==> src/rtl/calc_pkg.sv <==
// rtl/calc_pkg.sv - shared state encoding and default width for the calc host sequencer
package calc_pkg;

    localparam int CALC_W = 8;

    typedef enum logic [1:0] {
        IDLE  = 2'b00,
        ISSUE = 2'b01,
        WAIT  = 2'b10
    } calc_state_e;

endpackage

==> src/rtl/calc_op_fifo.sv <==
// rtl/calc_op_fifo.sv - synchronous operand FIFO feeding the calc engine issue stage
module calc_op_fifo #(
    parameter int W     = 8,
    parameter int DEPTH = 4
) (
    input  logic         clock,
    input  logic         reset,
    input  logic         wr,
    input  logic [W-1:0] wr_data,
    input  logic         rd,
    output logic [W-1:0] rd_data,
    output logic         full,
    output logic         empty
);

    localparam int            AW       = (DEPTH > 1) ? $clog2(DEPTH) : 1;
    localparam logic [AW:0]   FULL_CNT = (AW+1)'(DEPTH);

    logic [W-1:0]  mem [DEPTH];
    logic [AW-1:0] wr_ptr;
    logic [AW-1:0] rd_ptr;
    logic [AW:0]   count;
    logic          wr_en;
    logic          rd_en;

    assign full    = (count == FULL_CNT);
    assign empty   = (count == '0);
    assign rd_en   = rd & !empty;
    // A pop in the same cycle frees the head slot, so a write while full is still accepted.
    assign wr_en   = wr & (!full | rd_en);
    assign rd_data = mem[rd_ptr];

    always_ff @(posedge clock) begin
        if (wr_en) begin
            mem[wr_ptr] <= wr_data;
        end
    end

    always_ff @(posedge clock or negedge reset) begin
        if (!reset) begin
            wr_ptr <= '0;
            rd_ptr <= '0;
            count  <= '0;
        end else begin
            if (wr_en) begin
                wr_ptr <= wr_ptr + AW'(1);
            end
            if (rd_en) begin
                rd_ptr <= rd_ptr + AW'(1);
            end
            case ({wr_en, rd_en})
                2'b10:   count <= count + (AW+1)'(1);
                2'b01:   count <= count - (AW+1)'(1);
                default: count <= count;
            endcase
        end
    end

endmodule

==> src/rtl/calc_host_seq.sv <==
// rtl/calc_host_seq.sv - issues buffered operands to the calc engine and holds its result for a reader
module calc_host_seq
    import calc_pkg::*;
#(
    parameter int W       = CALC_W,
    parameter int DEPTH   = 4,
    parameter int TIMEOUT = 64
) (
    input  logic         clock,
    input  logic         reset,
    input  logic         x_wr,
    input  logic [W-1:0] x_in,
    output logic         x_full,
    output logic         eng_in_valid,
    output logic [W-1:0] eng_x,
    input  logic         eng_out_valid,
    input  logic [W-1:0] eng_res,
    output logic         res_valid,
    output logic [W-1:0] res_data,
    input  logic         res_ready,
    output logic         busy,
    output logic         timeout_err
);

    localparam int            TW         = $clog2(TIMEOUT) + 1;
    localparam logic [TW-1:0] TIMER_LAST = TW'(TIMEOUT - 1);

    calc_state_e   state;
    calc_state_e   state_nxt;
    logic [TW-1:0] timer;
    logic          pop;
    logic          res_set;
    logic          timed_out;
    logic          fifo_empty;
    logic [W-1:0]  fifo_head;

    calc_op_fifo #(
        .W     (W),
        .DEPTH (DEPTH)
    ) u_fifo (
        .clock   (clock),
        .reset   (reset),
        .wr      (x_wr),
        .wr_data (x_in),
        .rd      (pop),
        .rd_data (fifo_head),
        .full    (x_full),
        .empty   (fifo_empty)
    );

    assign eng_in_valid = (state == ISSUE);
    assign busy         = (state == ISSUE) || (state == WAIT);

    always_comb begin
        state_nxt = state;
        pop       = 1'b0;
        res_set   = 1'b0;
        timed_out = 1'b0;
        case (state)
            ISSUE: state_nxt = WAIT;
            WAIT: begin
                // A result arriving on the last allowed cycle still wins over the timeout.
                if (eng_out_valid) begin
                    res_set   = 1'b1;
                    state_nxt = IDLE;
                end else if (timer == TIMER_LAST) begin
                    timed_out = 1'b1;
                    state_nxt = IDLE;
                end
            end
            default: begin
                // The engine cannot be stalled, so only issue once the result slot is free.
                if (!fifo_empty && !res_valid) begin
                    pop       = 1'b1;
                    state_nxt = ISSUE;
                end
            end
        endcase
    end

    always_ff @(posedge clock or negedge reset) begin
        if (!reset) begin
            state       <= IDLE;
            timer       <= '0;
            eng_x       <= '0;
            res_valid   <= 1'b0;
            res_data    <= '0;
            timeout_err <= 1'b0;
        end else begin
            state <= state_nxt;
            if (pop) begin
                timer <= '0;
                eng_x <= fifo_head;
            end else if (busy) begin
                timer <= timer + TW'(1);
            end
            if (res_set) begin
                res_valid <= 1'b1;
                res_data  <= eng_res;
            end else if (res_ready) begin
                res_valid <= 1'b0;
            end
            if (timed_out) begin
                timeout_err <= 1'b1;
            end
        end
    end

endmodule

==> config.mk <==
export PLATFORM = ihp-sg13g2
export DESIGN_NAME = calc_host_seq
export DESIGN_NICKNAME = d
export VERILOG_FILES = /design/src/rtl/calc_pkg.sv /design/src/rtl/calc_op_fifo.sv /design/src/rtl/calc_host_seq.sv
export SDC_FILE = /design/constraint.sdc
export NUM_CORES = 1
export LEC_CHECK = 0
export BUFFER_PORTS_ARGS = -buffer_cell sg13g2_buf_2
export CAP_MARGIN = 10
export CORE_MARGIN = 25
export CORE_UTILIZATION = 57
export CTS_BUF_LIST = sg13g2_buf_4 sg13g2_buf_8 sg13g2_buf_16
export DETAILED_ROUTE_END_ITERATION = 10
export HOLD_SLACK_MARGIN = 0.02
export PLACE_DENSITY = 0.79
export SLEW_MARGIN = 30
export SYNTH_ARGS = -nofsm -noshare
export SYNTH_HDL_FRONTEND = slang
export SYNTH_HIERARCHICAL = 1
export SYNTH_SLANG_ARGS = --single-unit
export TNS_END_PERCENT = 5
==> constraint.sdc <==
create_clock -name clock -period 1.7 [get_ports clock]
set_input_delay 0.255 -clock clock [delete_from_list [all_inputs] [get_ports clock]]
set_output_delay 0.255 -clock clock [all_outputs]
set_load 0.005 [all_outputs]
==> impl_results.md, run 1 <==
- Category of the worst setup path capture point: register
- Initial Util: 59.7%
- Class of the tightest hold or removal check: in -> async
- TritonCTS Buffers: 17
- Required time at the endpoint of the critical path: 2.03 ns
- Vias after detailed routing: 2091
- Max transition margin: 86.8%
- Fraction of layout instances using a drive strength above 1: 19.4%
- Max-cap violations: 0
- Pin count of the biggest net entering global routing: 17
- Period minus WS final: 1.46 ns
- Most common flop cell mapped by yosys: sg13g2_dfrbpq_1
- Clock Pin Slew Worst Setup and Hold Paths: 0.03 ns
- Proportion of power drawn by combinational gates: 25.4%
- Detail Route Antenna Nets: 0
- Multi-input gate area in the final layout: 2040 sq um
- Register bit count reported by yosys: 66
- Yosys warning total: 4
- Final routed DRC violation total: 0
- Post-Route Skew: 0.0132 ns
- CTS root buffer: sg13g2_buf_4
- Startpoint types: register
- Die Area: 22000 sq um
- Antenna cells: 0
- Buffers on Ports: 41
- DIE HEIGHT: 148 microns
- Net switching fraction of the power: 22.8%
- Via count of the first global-routing pass: 2187
- Ratio of routed vias to standard cells: 5.96
- Crit path DAT: 1.79 ns
- Area of placed instances: 6040 sq um
- Transition time at the pin with the least slew margin: 0.331 ns
- Internal power of the cells: 5.74 mW
- RSZ-0062 raised after global routing: false
- Tap Count: 0
- Pins over their fanout limit: 1
- Rows: 25
- TritonCTS clock tree: built
- Number of max-slew violations in the final report: 0
- Worst-case vdd ir drop: 14800 uV
- Per-cell routed wire length: 28.8 microns
- Number of fill cells in the layout: 331
- H-tree lvl count: 4
- Net Sw Power: 1.70 mW
- Final hold violation count: 0
- Number of standard cells after synthesis: 225
- Core area: 9210 sq um
- F_max: 687 MHz
- Clock share of power: 27.3%
- Netlist area before placement: 5500 sq um
- Cells along the critical path: nor3_1 -> nor2_1 -> nand2_1 -> inv_1 -> nor2b_2 -> a21oi_2 -> nor2b_2 -> mux2_1
- Run status: finished with violations
- Maximum clock insertion buffer count: 2
- Overflow left after global routing: 0
- Cell repeated most along the worst path: sg13g2_nor2b_2
- Peak per-stage delay on the critical path: 0.30 ns
- Cell area after layout: 7180 sq um
- Final-report setup violation count: 0
- Slowest cell on the critical path: sg13g2_nor2b_2
- Share of synthesized area occupied by flip-flops and latches: 58.8%
- Kind of critical path: reg -> reg
- Starting DRC count in detailed routing: 203
- Number of clock sinks: 66
- I/O pins: 42
- Setup TNS: 0 ns
- TritonRoute pass-1 iters: 4
- Routability congestion estimate from global placement: 0.522
- Half-perimeter wire length after detailed placement: 6580 microns
- Violated checks: max-fanout violations
- Clock latency reported for the late side of the worst-skew pair: 0.46 ns
- Ratio of total power to cell area: 1040 nW/um^2
- Overall die width: 148 microns
- Final period utilization: 85.7%
- FF/Latch Area: 3230 sq um
- Wire length reported by the detailed router: 10100 microns
- Count of unique library cells instantiated by Yosys: 36
- Antenna violations before repair: 0
- Syn avg cell area: 24.4 sq um
- Global-route wire length before repair: 15500 microns
- Largest fanout on the critical path: 8
- Total Routing Usage GR: 6.63%
- Layout net count: 360
- Area added between synthesis and finish: 30.6%
- Static Leak: 194 nW
- Proportion of power drawn by flip-flops and latches: 47.2%
Yosys cell counts (4+ instances only):
| master | instances | share of area (%) |
|---|---|---|
| sg13g2_mux4_1 | 8 | 5.5 |
| sg13g2_a21oi_1 | 7 | 1.2 |
| sg13g2_nand3_1 | 4 | 0.66 |
| sg13g2_mux2_1 | 51 | 17 |
| sg13g2_nor3_1 | 7 | 1.2 |
| sg13g2_inv_1 | 9 | 0.89 |
| sg13g2_nand2_1 | 6 | 0.79 |
| sg13g2_nor2_1 | 6 | 0.79 |
| sg13g2_xor2_1 | 4 | 1.1 |
| sg13g2_buf_8 | 4 | 1.7 |
| sg13g2_o21ai_1 | 9 | 1.5 |
| sg13g2_dfrbpq_1 | 66 | 59 |
worst paths after layout:
path / start / to / slack, ns / depth (start not counted)
setup reg to reg: u_fifo/count[1] / u_fifo/mem[1][1] / 0.24 / 8
max in group asynchronous: reset / u_fifo/count[1] / 1.35 / 2
setup / recovery: u_fifo/count[1] / u_fifo/mem[1][1] / 0.24 / 8
hold reg to reg: u_fifo/rd_ptr[1] / u_fifo/rd_ptr[1] / 0.30 / 1
hold / removal: reset / state[0] / 0.04 / 1
min in group clock: x_wr / u_fifo/wr_ptr[1] / 0.04 / 4
critical path: cells and delay by family, from the launching register on:
kind | cells | cell delay, ns
multiplexers | 1 | 0.22
flip-flops | 1 | 0.26
AO/OA/AOI/OAI | 1 | 0.10
AND/OR/NAND/NOR | 5 | 0.69
buffers and inverters | 1 | 0.06
power by group through the flow:
stage,registers (mW),logic [mW],clock network [mW]
detailed placement,3.52,1.82,0
global placement,3.49,1.79,0
finish,3.51,1.89,2.03
floorplan,3.39,1.45,0
global route,3.58,2.08,2.14
CTS,3.51,1.89,2.05
final cells by class:
type | instances | share of cell area (%)
Clock inverter | 14 | 1.06
Multi-Input combinational cell | 138 | 28.5
Inverter | 10 | 0.834
Sequential cell | 66 | 45.0
Tie cell | 32 | 3.24
Clock buffer | 17 | 10.3
Timing Repair Buffer | 74 | 11.0
registers in the layout, summed over array words and instances, names as in the netlist:
signal and cells:
u_fifo/mem 32, eng_x 8, res_data 8, timer 7
u_fifo/count 3, state 2, u_fifo/rd_ptr 2, u_fifo/wr_ptr 2
res_valid 1, timeout_err 1
cells by family (layout without fill, tap and decap cells):
group	count (synthesis)	count (layout)	synth area share [%]
muxes	59	59	22.4
other	1	32	0.132
AOI/OAI and AO/OA	23	23	4.26
DFF	66	66	58.8
buffers and inverters	20	115	3.89
xor gates and xnor gates	7	7	1.85
and+or+nand+nor	49	49	8.68
placed cells by master (no fill, tap or decap), types with 2 or more instances in the layout:
cell	netlist	final
sg13g2_dfrbpq_1	66	66
sg13g2_mux2_1	51	51
sg13g2_buf_2	1	42
sg13g2_tiehi	1	32
sg13g2_inv_1	9	23
sg13g2_dlygate4sd3_1	0	19
sg13g2_buf_16	0	16
sg13g2_buf_1	3	12
sg13g2_o21ai_1	9	9
sg13g2_mux4_1	8	8
sg13g2_nor3_1	7	7
sg13g2_a21oi_1	7	7
sg13g2_nor2_1	6	6
sg13g2_nand2_1	6	6
sg13g2_nand3_1	4	4
sg13g2_xor2_1	4	4
sg13g2_nand2b_1	3	3
sg13g2_xnor2_1	3	3
sg13g2_a21o_1	3	3
sg13g2_nor2b_2	3	3
sg13g2_nor2b_1	3	3
sg13g2_nand3b_1	2	2
sg13g2_or2_1	2	2
sg13g2_and4_1	2	2
sg13g2_and2_1	2	2
sg13g2_a22oi_1	2	2
sg13g2_buf_4	2	2
sg13g2_nand2_2	2	2
sg13g2_and3_1	2	2
stage by stage:
step	total power, mW	utilization, %	worst slack [ns]	hold slack, ns	std cells
after floorplan	4.84	-	0.246	0.273	256
after global placement	5.28	65.6	0.199	0.273	300
after detailed placement	5.34	65.6	0.121	0.279	300
after CTS	7.45	77.8	0.0982	0.0314	350
after global routing	7.80	78.0	0.0587	0.0244	351
final	7.44	78.0	0.244	0.0417	351
timing repair:
item	4_1_cts	5_1_grt
setup buffers	0	1
setup endpoints to repair	0	8
endpoints found under the hold margin	39	0
hold buffers	19	0
gates resized for setup	0	0
layer usage:
layer,routed length (microns),global-route usage (%),vias to the layer above
Metal1,-,-,1071
Metal4,396,0.568,0
Metal5,0,0,-
Metal3,4200,9.31,59
Metal2,5510,17.7,961
(Power assumes the default switching activity.)
==> run 2: changes to the inputs <==
--- a/config.mk
+++ b/config.mk
@@ -8,11 +8,11 @@
 export BUFFER_PORTS_ARGS = -buffer_cell sg13g2_buf_2
 export CAP_MARGIN = 10
 export CORE_MARGIN = 25
-export CORE_UTILIZATION = 57
+export CORE_UTILIZATION = 51
 export CTS_BUF_LIST = sg13g2_buf_4 sg13g2_buf_8 sg13g2_buf_16
 export DETAILED_ROUTE_END_ITERATION = 10
 export HOLD_SLACK_MARGIN = 0.02
-export PLACE_DENSITY = 0.79
+export PLACE_DENSITY = 0.75
 export SLEW_MARGIN = 30
 export SYNTH_ARGS = -nofsm -noshare
 export SYNTH_HDL_FRONTEND = slang
==> constraint.sdc (replaced) <==
create_clock -name clock -period 1.2 [get_ports clock]
set_input_delay 0.18 -clock clock [delete_from_list [all_inputs] [get_ports clock]]
set_output_delay 0.18 -clock clock [all_outputs]
set_load 0.005 [all_outputs]
==> run 2 against run 1 <==
The flow still finishes with violations (max-fanout violations). Clock power increased by 40%. Worst setup slack got worse by 0.22 ns. Via count increased by 1.5%. Sequential cell count unchanged. Largest power group unchanged.
==> impl_results.md, run 2 (synthesis results as in run 1) <==
- Fraction of Metal4 tracks used by global routing: 0% (-0.57 points)
- Static Leak: 260 nW (+34%)
- Max-cap violations: 0 (unchanged)
- Most frequent cells in the layout: sg13g2_dfrbpq_1, sg13g2_mux2_1, sg13g2_buf_2
- Antenna cells: 0 (unchanged)
- Transition time at the pin with the least slew margin: 0.329 ns (-0.00207 ns)
- Metal2 usage in global routing: 14.6% (-3.1 points)
- Half-perimeter wire length after detailed placement: 6440 microns (-2.1%)
- Number of clock sinks: 66 (unchanged)
- Final setup margin: 0.0203 ns (-0.223 ns)
- Final routed DRC violation total: 0 (unchanged)
- Overflow left after global routing: 0 (unchanged)
- Post-Route Skew: 0.00514 ns (-0.00801 ns)
- Area added between synthesis and finish: 37.8%
- Buffers on Ports: 41 (unchanged)
- Die Area: 23700 sq um (+7.7%)
- Number of max-slew violations in the final report: 0 (unchanged)
- Metal4 Routed Length: 77 microns (-81%)
- Via count of the first global-routing pass: 2185 (-0.091%)
- Detail Route Antenna Nets: 0 (unchanged)
- I/O pins: 42 (unchanged)
- Number of fill cells in the layout: 417 (+26%)
- Wire length reported by the detailed router: 9400 microns (-6.9%)
- Antenna violations before repair: 0 (unchanged)
- Run status: finished with violations
- Commonest non-fill, non-tap cell in the layout: sg13g2_dfrbpq_1
- Proportion of power drawn by combinational gates: 29.2% (+3.8 points)
- Internal power of the cells: 8.51 mW (+48%)
- Final hold violation count: 0 (unchanged)
- Fraction of layout instances using a drive strength above 1: 24.1% (+4.8 points)
- Global-route wire length before repair: 14700 microns (-5.2%)
- TritonCTS clock tree: built
- Layout net count: 386 (+7.2%)
- F_max: 848 MHz (+23%)
- Clock Pin Slew Worst Setup and Hold Paths: 0.04 ns (about the same)
- Metal3 track demand over resource in global routing: 8.71% (-0.60 points)
- Pin count of the biggest net entering global routing: 17 (unchanged)
- Routability congestion estimate from global placement: 0.532 (+1.9%)
- Tap Count: 0 (unchanged)
- Largest register FFs: 32 (unchanged)
- Kind of critical path: reg -> reg
- Final-report setup violation count: 0 (unchanged)
- Registers with the most flip-flops: u_fifo/mem (32), eng_x (8), res_data (8)
- Core area: 10500 sq um (+14%)
- Overall die width: 154 microns (+3.8%)
- Starting DRC count in detailed routing: 96 (-53%)
- Metal3 Wirelength: 4120 microns (-1.8%)
- Total Routing Usage GR: 5.67% (-0.96 points)
- Category of the worst setup path capture point: register
- Vias after detailed routing: 2122 (+1.5%)
- Initial Util: 52.2% (-7.5 points)
- Post-layout utilization of the core: 71.9% (-6.0 points)
- Largest Register: u_fifo/mem
- Smallest hold slack: 0.291 ns (+0.249 ns)
- Proportion of power drawn by flip-flops and latches: 44.8% (-2.4 points)
- Per-cell routed wire length: 24.9 microns (-13%)
- Final period utilization: 98.3% (+13 points)
- Most used routing layer in global routing: Metal2
- H-tree lvl count: 4 (unchanged)
- DIE HEIGHT: 154 microns (+3.8%)
- TritonCTS Buffers: 17 (unchanged)
- Clock latency reported for the late side of the worst-skew pair: 0.46 ns (about the same)
- Pins over their fanout limit: 1 (unchanged)
- TritonRoute pass-1 iters: 4 (unchanged)
- Maximum clock insertion buffer count: 2 (unchanged)
- Rows: 27 (+8.0%)
- Violated checks: max-fanout violations
- Worst-case vdd ir drop: 15200 uV (+2.5%)
- Required time at the endpoint of the critical path: 1.53 ns (-0.50 ns)
- Largest fanout on the critical path: 5 (-3)
- Class of the tightest hold or removal check: in -> reg
- Crit path DAT: 1.51 ns (-0.28 ns)
- Max transition margin: 86.9% (about the same)
- Net Sw Power: 2.46 mW (+45%)
- Wl on Metal2: 5200 microns (-5.6%)
- Ratio of routed vias to standard cells: 5.63 (-5.5%)
- Net switching fraction of the power: 22.4% (-0.43 points)
- Period minus WS final: 1.18 ns (-0.277 ns)
- Pre-CTS setup slack: -0.0895 ns (-0.210 ns)
- Startpoint types: register
- CTS root buffer: sg13g2_buf_4
- Ratio of total power to cell area: 1450 nW/um^2 (+40%)
- RSZ-0062 raised after global routing: true
- Clock share of power: 26.0% (-1.3 points)
==> run 2: cell types whose count changed in the layout (fill, tap and decap cells not counted), moves of 4 or more <==
| cell | previous run | this run |
|---|---|---|
| sg13g2_dfrbpq_2 | 0 | 4 |
| sg13g2_buf_2 | 42 | 46 |
| sg13g2_buf_8 | 0 | 8 |
| sg13g2_buf_1 | 12 | 22 |
| sg13g2_dfrbpq_1 | 66 | 62 |
==> run 2: through the flow <==
step | TNS [ns] | area, sq um | total power, mW | instances
2_1_floorplan | -4.04 | 5750 | 6.93 | 256
3_3_place_gp | -0.352 | 6220 | 7.66 | 313
3_5_place_dp | -0.680 | 6220 | 7.74 | 313
4_1_cts | -0.205 | 7460 | 10.9 | 368
5_1_grt | -1.11 | 7580 | 11.5 | 377
6_report | 0 | 7580 | 11.0 | 377
==> run 2: cell type report <==
| type | instances | area, sq um | area share (%) |
|---|---|---|---|
| clock inverter | 14 | 76.2 | 1.01 |
| clock buffer | 17 | 740 | 9.77 |
| multi-input combinational | 138 | 2050 | 27.1 |
| inverter | 10 | 81.6 | 1.08 |
| sequential | 66 | 3240 | 42.8 |
| timing repair buffer | 100 | 1150 | 15.2 |
| tie | 32 | 232 | 3.07 |
==> run 2: repair_timing <==
action | 4_1_cts | 5_1_grt
pin swaps | 2 | 5
setup buffers | 3 | 10
hold buffers | 21 | 0
resized for setup | 8 | 16
hold endpoints to repair | 48 | 0
endpoints found under the setup margin | 18 | 48
==> run 2: power groups by stage <==
stage / logic, mW / registers, mW / clock network [mW]
CTS: 3.08 / 4.90 / 2.90
global route: 3.48 / 5.01 / 3.01
finish: 3.20 / 4.91 / 2.85
floorplan: 2.13 / 4.81 / 0
global placement: 2.76 / 4.90 / 0
detailed placement: 2.82 / 4.92 / 0
==> run 2: worst max-delay path, cell delays in order (launching register included) <==
cell and delay [ns]:
sg13g2_dfrbpq_2 0.20, sg13g2_xnor2_1 0.10, sg13g2_buf_1 0.10, sg13g2_nand2_2 0.10, sg13g2_inv_8 0.04, sg13g2_buf_1 0.12
sg13g2_nor2b_1 0.07, sg13g2_and3_1 0.09, sg13g2_or4_1 0.20, sg13g2_o21ai_1 0.04
==> run 2: layer usage <==
metal,share of wire (%),vias up
Metal5,0,-
Metal4,0.82,0
Metal3,44,20
Metal2,55,967
Metal1,-,1135
==> run 2: final timing paths <==
kind	start	end	slack (ns)	depth (start not counted)
worst min-delay path	eng_res[3]	res_data[3]	0.29	3
max in group asynchronous	reset	res_data[7]	0.58	4
worst max-delay path	state[0]	u_fifo/count[1]	0.02	9
min in group asynchronous	reset	u_fifo/wr_ptr[0]	0.31	2
worst max register to register	state[0]	u_fifo/count[1]	0.02	9
worst min register to register	timeout_err	timeout_err	0.29	1
==> run 3: changes to the inputs <==
--- a/config.mk
+++ b/config.mk
@@ -12,7 +12,9 @@
 export CTS_BUF_LIST = sg13g2_buf_4 sg13g2_buf_8 sg13g2_buf_16
 export DETAILED_ROUTE_END_ITERATION = 10
 export HOLD_SLACK_MARGIN = 0.02
+export MAX_ROUTING_LAYER = Metal4
 export PLACE_DENSITY = 0.75
+export RECOVER_POWER = 50
 export SLEW_MARGIN = 30
 export SYNTH_ARGS = -nofsm -noshare
 export SYNTH_HDL_FRONTEND = slang
==> run 3 against run 2 <==
The run still ends with max-fanout violations unresolved. Critical path depth stayed put. Die area did not move. Sequential cell count did not move. Count of clock-buffer cells in the layout unchanged. Combinational power is essentially flat. Worst hold slack got worse by 0.0035 ns. First-iteration DRC count decreased by 10%. Cell count unchanged. Non-clock buffer count unchanged. Worst setup slack better by 0.0085 ns. Critical path type unchanged. Largest cell class unchanged. Largest power group unchanged.
==> impl_results.md, run 3 (synthesis results as in run 1) <==
- Number of max-slew violations in the final report: 0 (unchanged)
- Pre-CTS setup slack: -0.0895 ns (unchanged)
- Vias after detailed routing: 2097 (-1.2%)
- Max transition margin: 86.8% (about the same)
- Clock latency reported for the late side of the worst-skew pair: 0.46 ns (about the same)
- Crit path DAT: 1.51 ns (about the same)
- Fraction of Metal4 tracks used by global routing: 0% (unchanged)
- Most used routing layer in global routing: Metal2
- Pin count of the biggest net entering global routing: 17 (unchanged)
- Largest register FFs: 32 (unchanged)
- I/O pins: 42 (unchanged)
- Run status: finished with violations
- Via count of the first global-routing pass: 2202 (+0.78%)
- Maximum clock insertion buffer count: 2 (unchanged)
- Fraction of layout instances using a drive strength above 1: 22.3% (-1.9 points)
- Required time at the endpoint of the critical path: 1.54 ns (about the same)
- Kind of critical path: reg -> reg
- RSZ-0062 raised after global routing: true
- Peak per-stage delay on the critical path: 0.19 ns (about the same)
- Core area: 10500 sq um (unchanged)
- Pins over their fanout limit: 1 (unchanged)
- Cells along the critical path: xnor2_1 -> buf_1 -> nand2_2 -> inv_8 -> nor2b_2 -> a21oi_2 -> and2_1 -> buf_4 -> mux2_1
- H-tree lvl count: 4 (unchanged)
- TritonCTS clock tree: built
- Static Leak: 261 nW (+0.21%)
- Commonest non-fill, non-tap cell in the layout: sg13g2_dfrbpq_1
- Category of the worst setup path capture point: register
- FF-to-FF path depth: 9 (unchanged)
- Top Family by Delay on Critical Path: buffers and inverters
- Overflow left after global routing: 0 (unchanged)
- Overall die width: 154 microns (unchanged)
- Final period utilization: 97.6% (-0.71 points)
- Cell total after placement: 313 (unchanged)
- Max-cap violations: 0 (unchanged)
- Startpoint types: register
- Initial Util: 52.2% (unchanged)
- Layout net count: 386 (unchanged)
- Cell count of the worst hold path: 1 (-2)
- Tap Count: 0 (unchanged)
- Final routed DRC violation total: 0 (unchanged)
- Slowest cell on the critical path: sg13g2_dfrbpq_2
- Largest fanout on the critical path: 4 (-1)
- Antenna violations before repair: 0 (unchanged)
- Ratio of routed vias to standard cells: 5.56 (-1.2%)
- Total number of cells along the worst setup path: 9 (unchanged)
- Most frequent cells in the layout: sg13g2_dfrbpq_1, sg13g2_mux2_1, sg13g2_buf_2
- Die Area: 23700 sq um (unchanged)
- Metal2 usage in global routing: 14.6% (-0.019 points)
- Routability congestion estimate from global placement: 0.662 (+24%)
- Transition time at the pin with the least slew margin: 0.330 ns (+0.000393 ns)
- Worst-case vdd ir drop: 15300 uV (+0.45%)
- Wire length reported by the detailed router: 9370 microns (-0.32%)
- Buffers on Ports: 41 (unchanged)
- Metal3 track demand over resource in global routing: 8.73% (+0.015 points)
- Antenna cells: 0 (unchanged)
- Period minus WS final: 1.17 ns (-0.00851 ns)
- Smallest hold slack: 0.287 ns (-0.00351 ns)
- Final-report setup violation count: 0 (unchanged)
- TritonCTS Buffers: 17 (unchanged)
- Area added between synthesis and finish: 37.3%
- CTS root buffer: sg13g2_buf_4
- Ratio of total power to cell area: 1450 nW/um^2 (+0.12%)
- Per-cell routed wire length: 24.9 microns (-0.32%)
- Largest Register: u_fifo/mem
- Critical path buffers and inverters: 3 (unchanged)
- Clock Pin Slew Worst Setup and Hold Paths: 0.04 ns (about the same)
- Global-route wire length before repair: 14700 microns (+0.39%)
- DIE HEIGHT: 154 microns (unchanged)
- Violated checks: max-fanout violations
- Total Routing Usage GR: 7.87% (+2.2 points)
- Number of clock sinks: 66 (unchanged)
- Overall power of the completed layout: 10.9 mW (-0.24%)
- Final setup margin: 0.0288 ns (+0.00851 ns)
- TritonRoute pass-1 iters: 4 (unchanged)
- Final hold violation count: 0 (unchanged)
- Detail Route Antenna Nets: 0 (unchanged)
- Number of standard cells in the layout, taps in and fillers out: 377 (unchanged)
- Class of the tightest hold or removal check: reg -> reg
- Starting DRC count in detailed routing: 86 (-10%)
- F_max: 854 MHz (+0.73%)
- Half-perimeter wire length after detailed placement: 6440 microns (unchanged)
- Rows: 27 (unchanged)
- Post-Route Skew: 0.00474 ns (-0.000392 ns)
- Registers with the most flip-flops: u_fifo/mem (32), eng_x (8), res_data (8)
==> run 3: routing by layer <==
metal | vias up | wire (microns)
Metal1 | 1138 | -
Metal2 | 945 | 5220
Metal3 | 14 | 4100
Metal4 | 0 | 52
Metal5 | - | 0
==> run 3: where the power goes <==
group	internal (mW)	switching (mW)
Clock	2.07	0.779
Sequential	4.46	0.444
Combinational	1.96	1.22
==> run 3: worst paths after layout <==
check | startpoint | endpoint | slack, ns
worst max register to register | state[0] | u_fifo/mem[3][3] | 0.03
worst max-delay path | state[0] | u_fifo/mem[3][3] | 0.03
worst min register to register | timeout_err | timeout_err | 0.29
min in group asynchronous | reset | u_fifo/wr_ptr[0] | 0.35
max in group asynchronous | reset | eng_x[6] | 0.30
worst min-delay path | timeout_err | timeout_err | 0.29
==> run 3: metrics by stage <==
stage,instance area [sq um],util (%),TNS (ns)
6_report,7550,71.7,0
5_1_grt,7550,71.7,-1.10
4_1_cts,7460,70.9,-0.205
3_5_place_dp,6220,59.0,-0.680
3_3_place_gp,6220,59.0,-0.352
2_1_floorplan,5750,-,-4.04
==> run 3: cell type report <==
cell class | count | area [sq um]
clock buffers | 17 | 740
clock inverters | 14 | 76.2
flip-flops and latches | 66 | 3240
repair buffers | 100 | 1120
multi-input cells | 138 | 2050
inverters | 10 | 81.6
fillers | 420 | 2980
tie cells | 32 | 232
==> run 3: timing repair <==
item,4_1_cts,5_1_grt
endpoints found under the setup margin,18,48
endpoints found under the hold margin,48,0
setup buffers,3,10
pin swaps,2,5
hold buffers,21,0
resized for setup,8,16
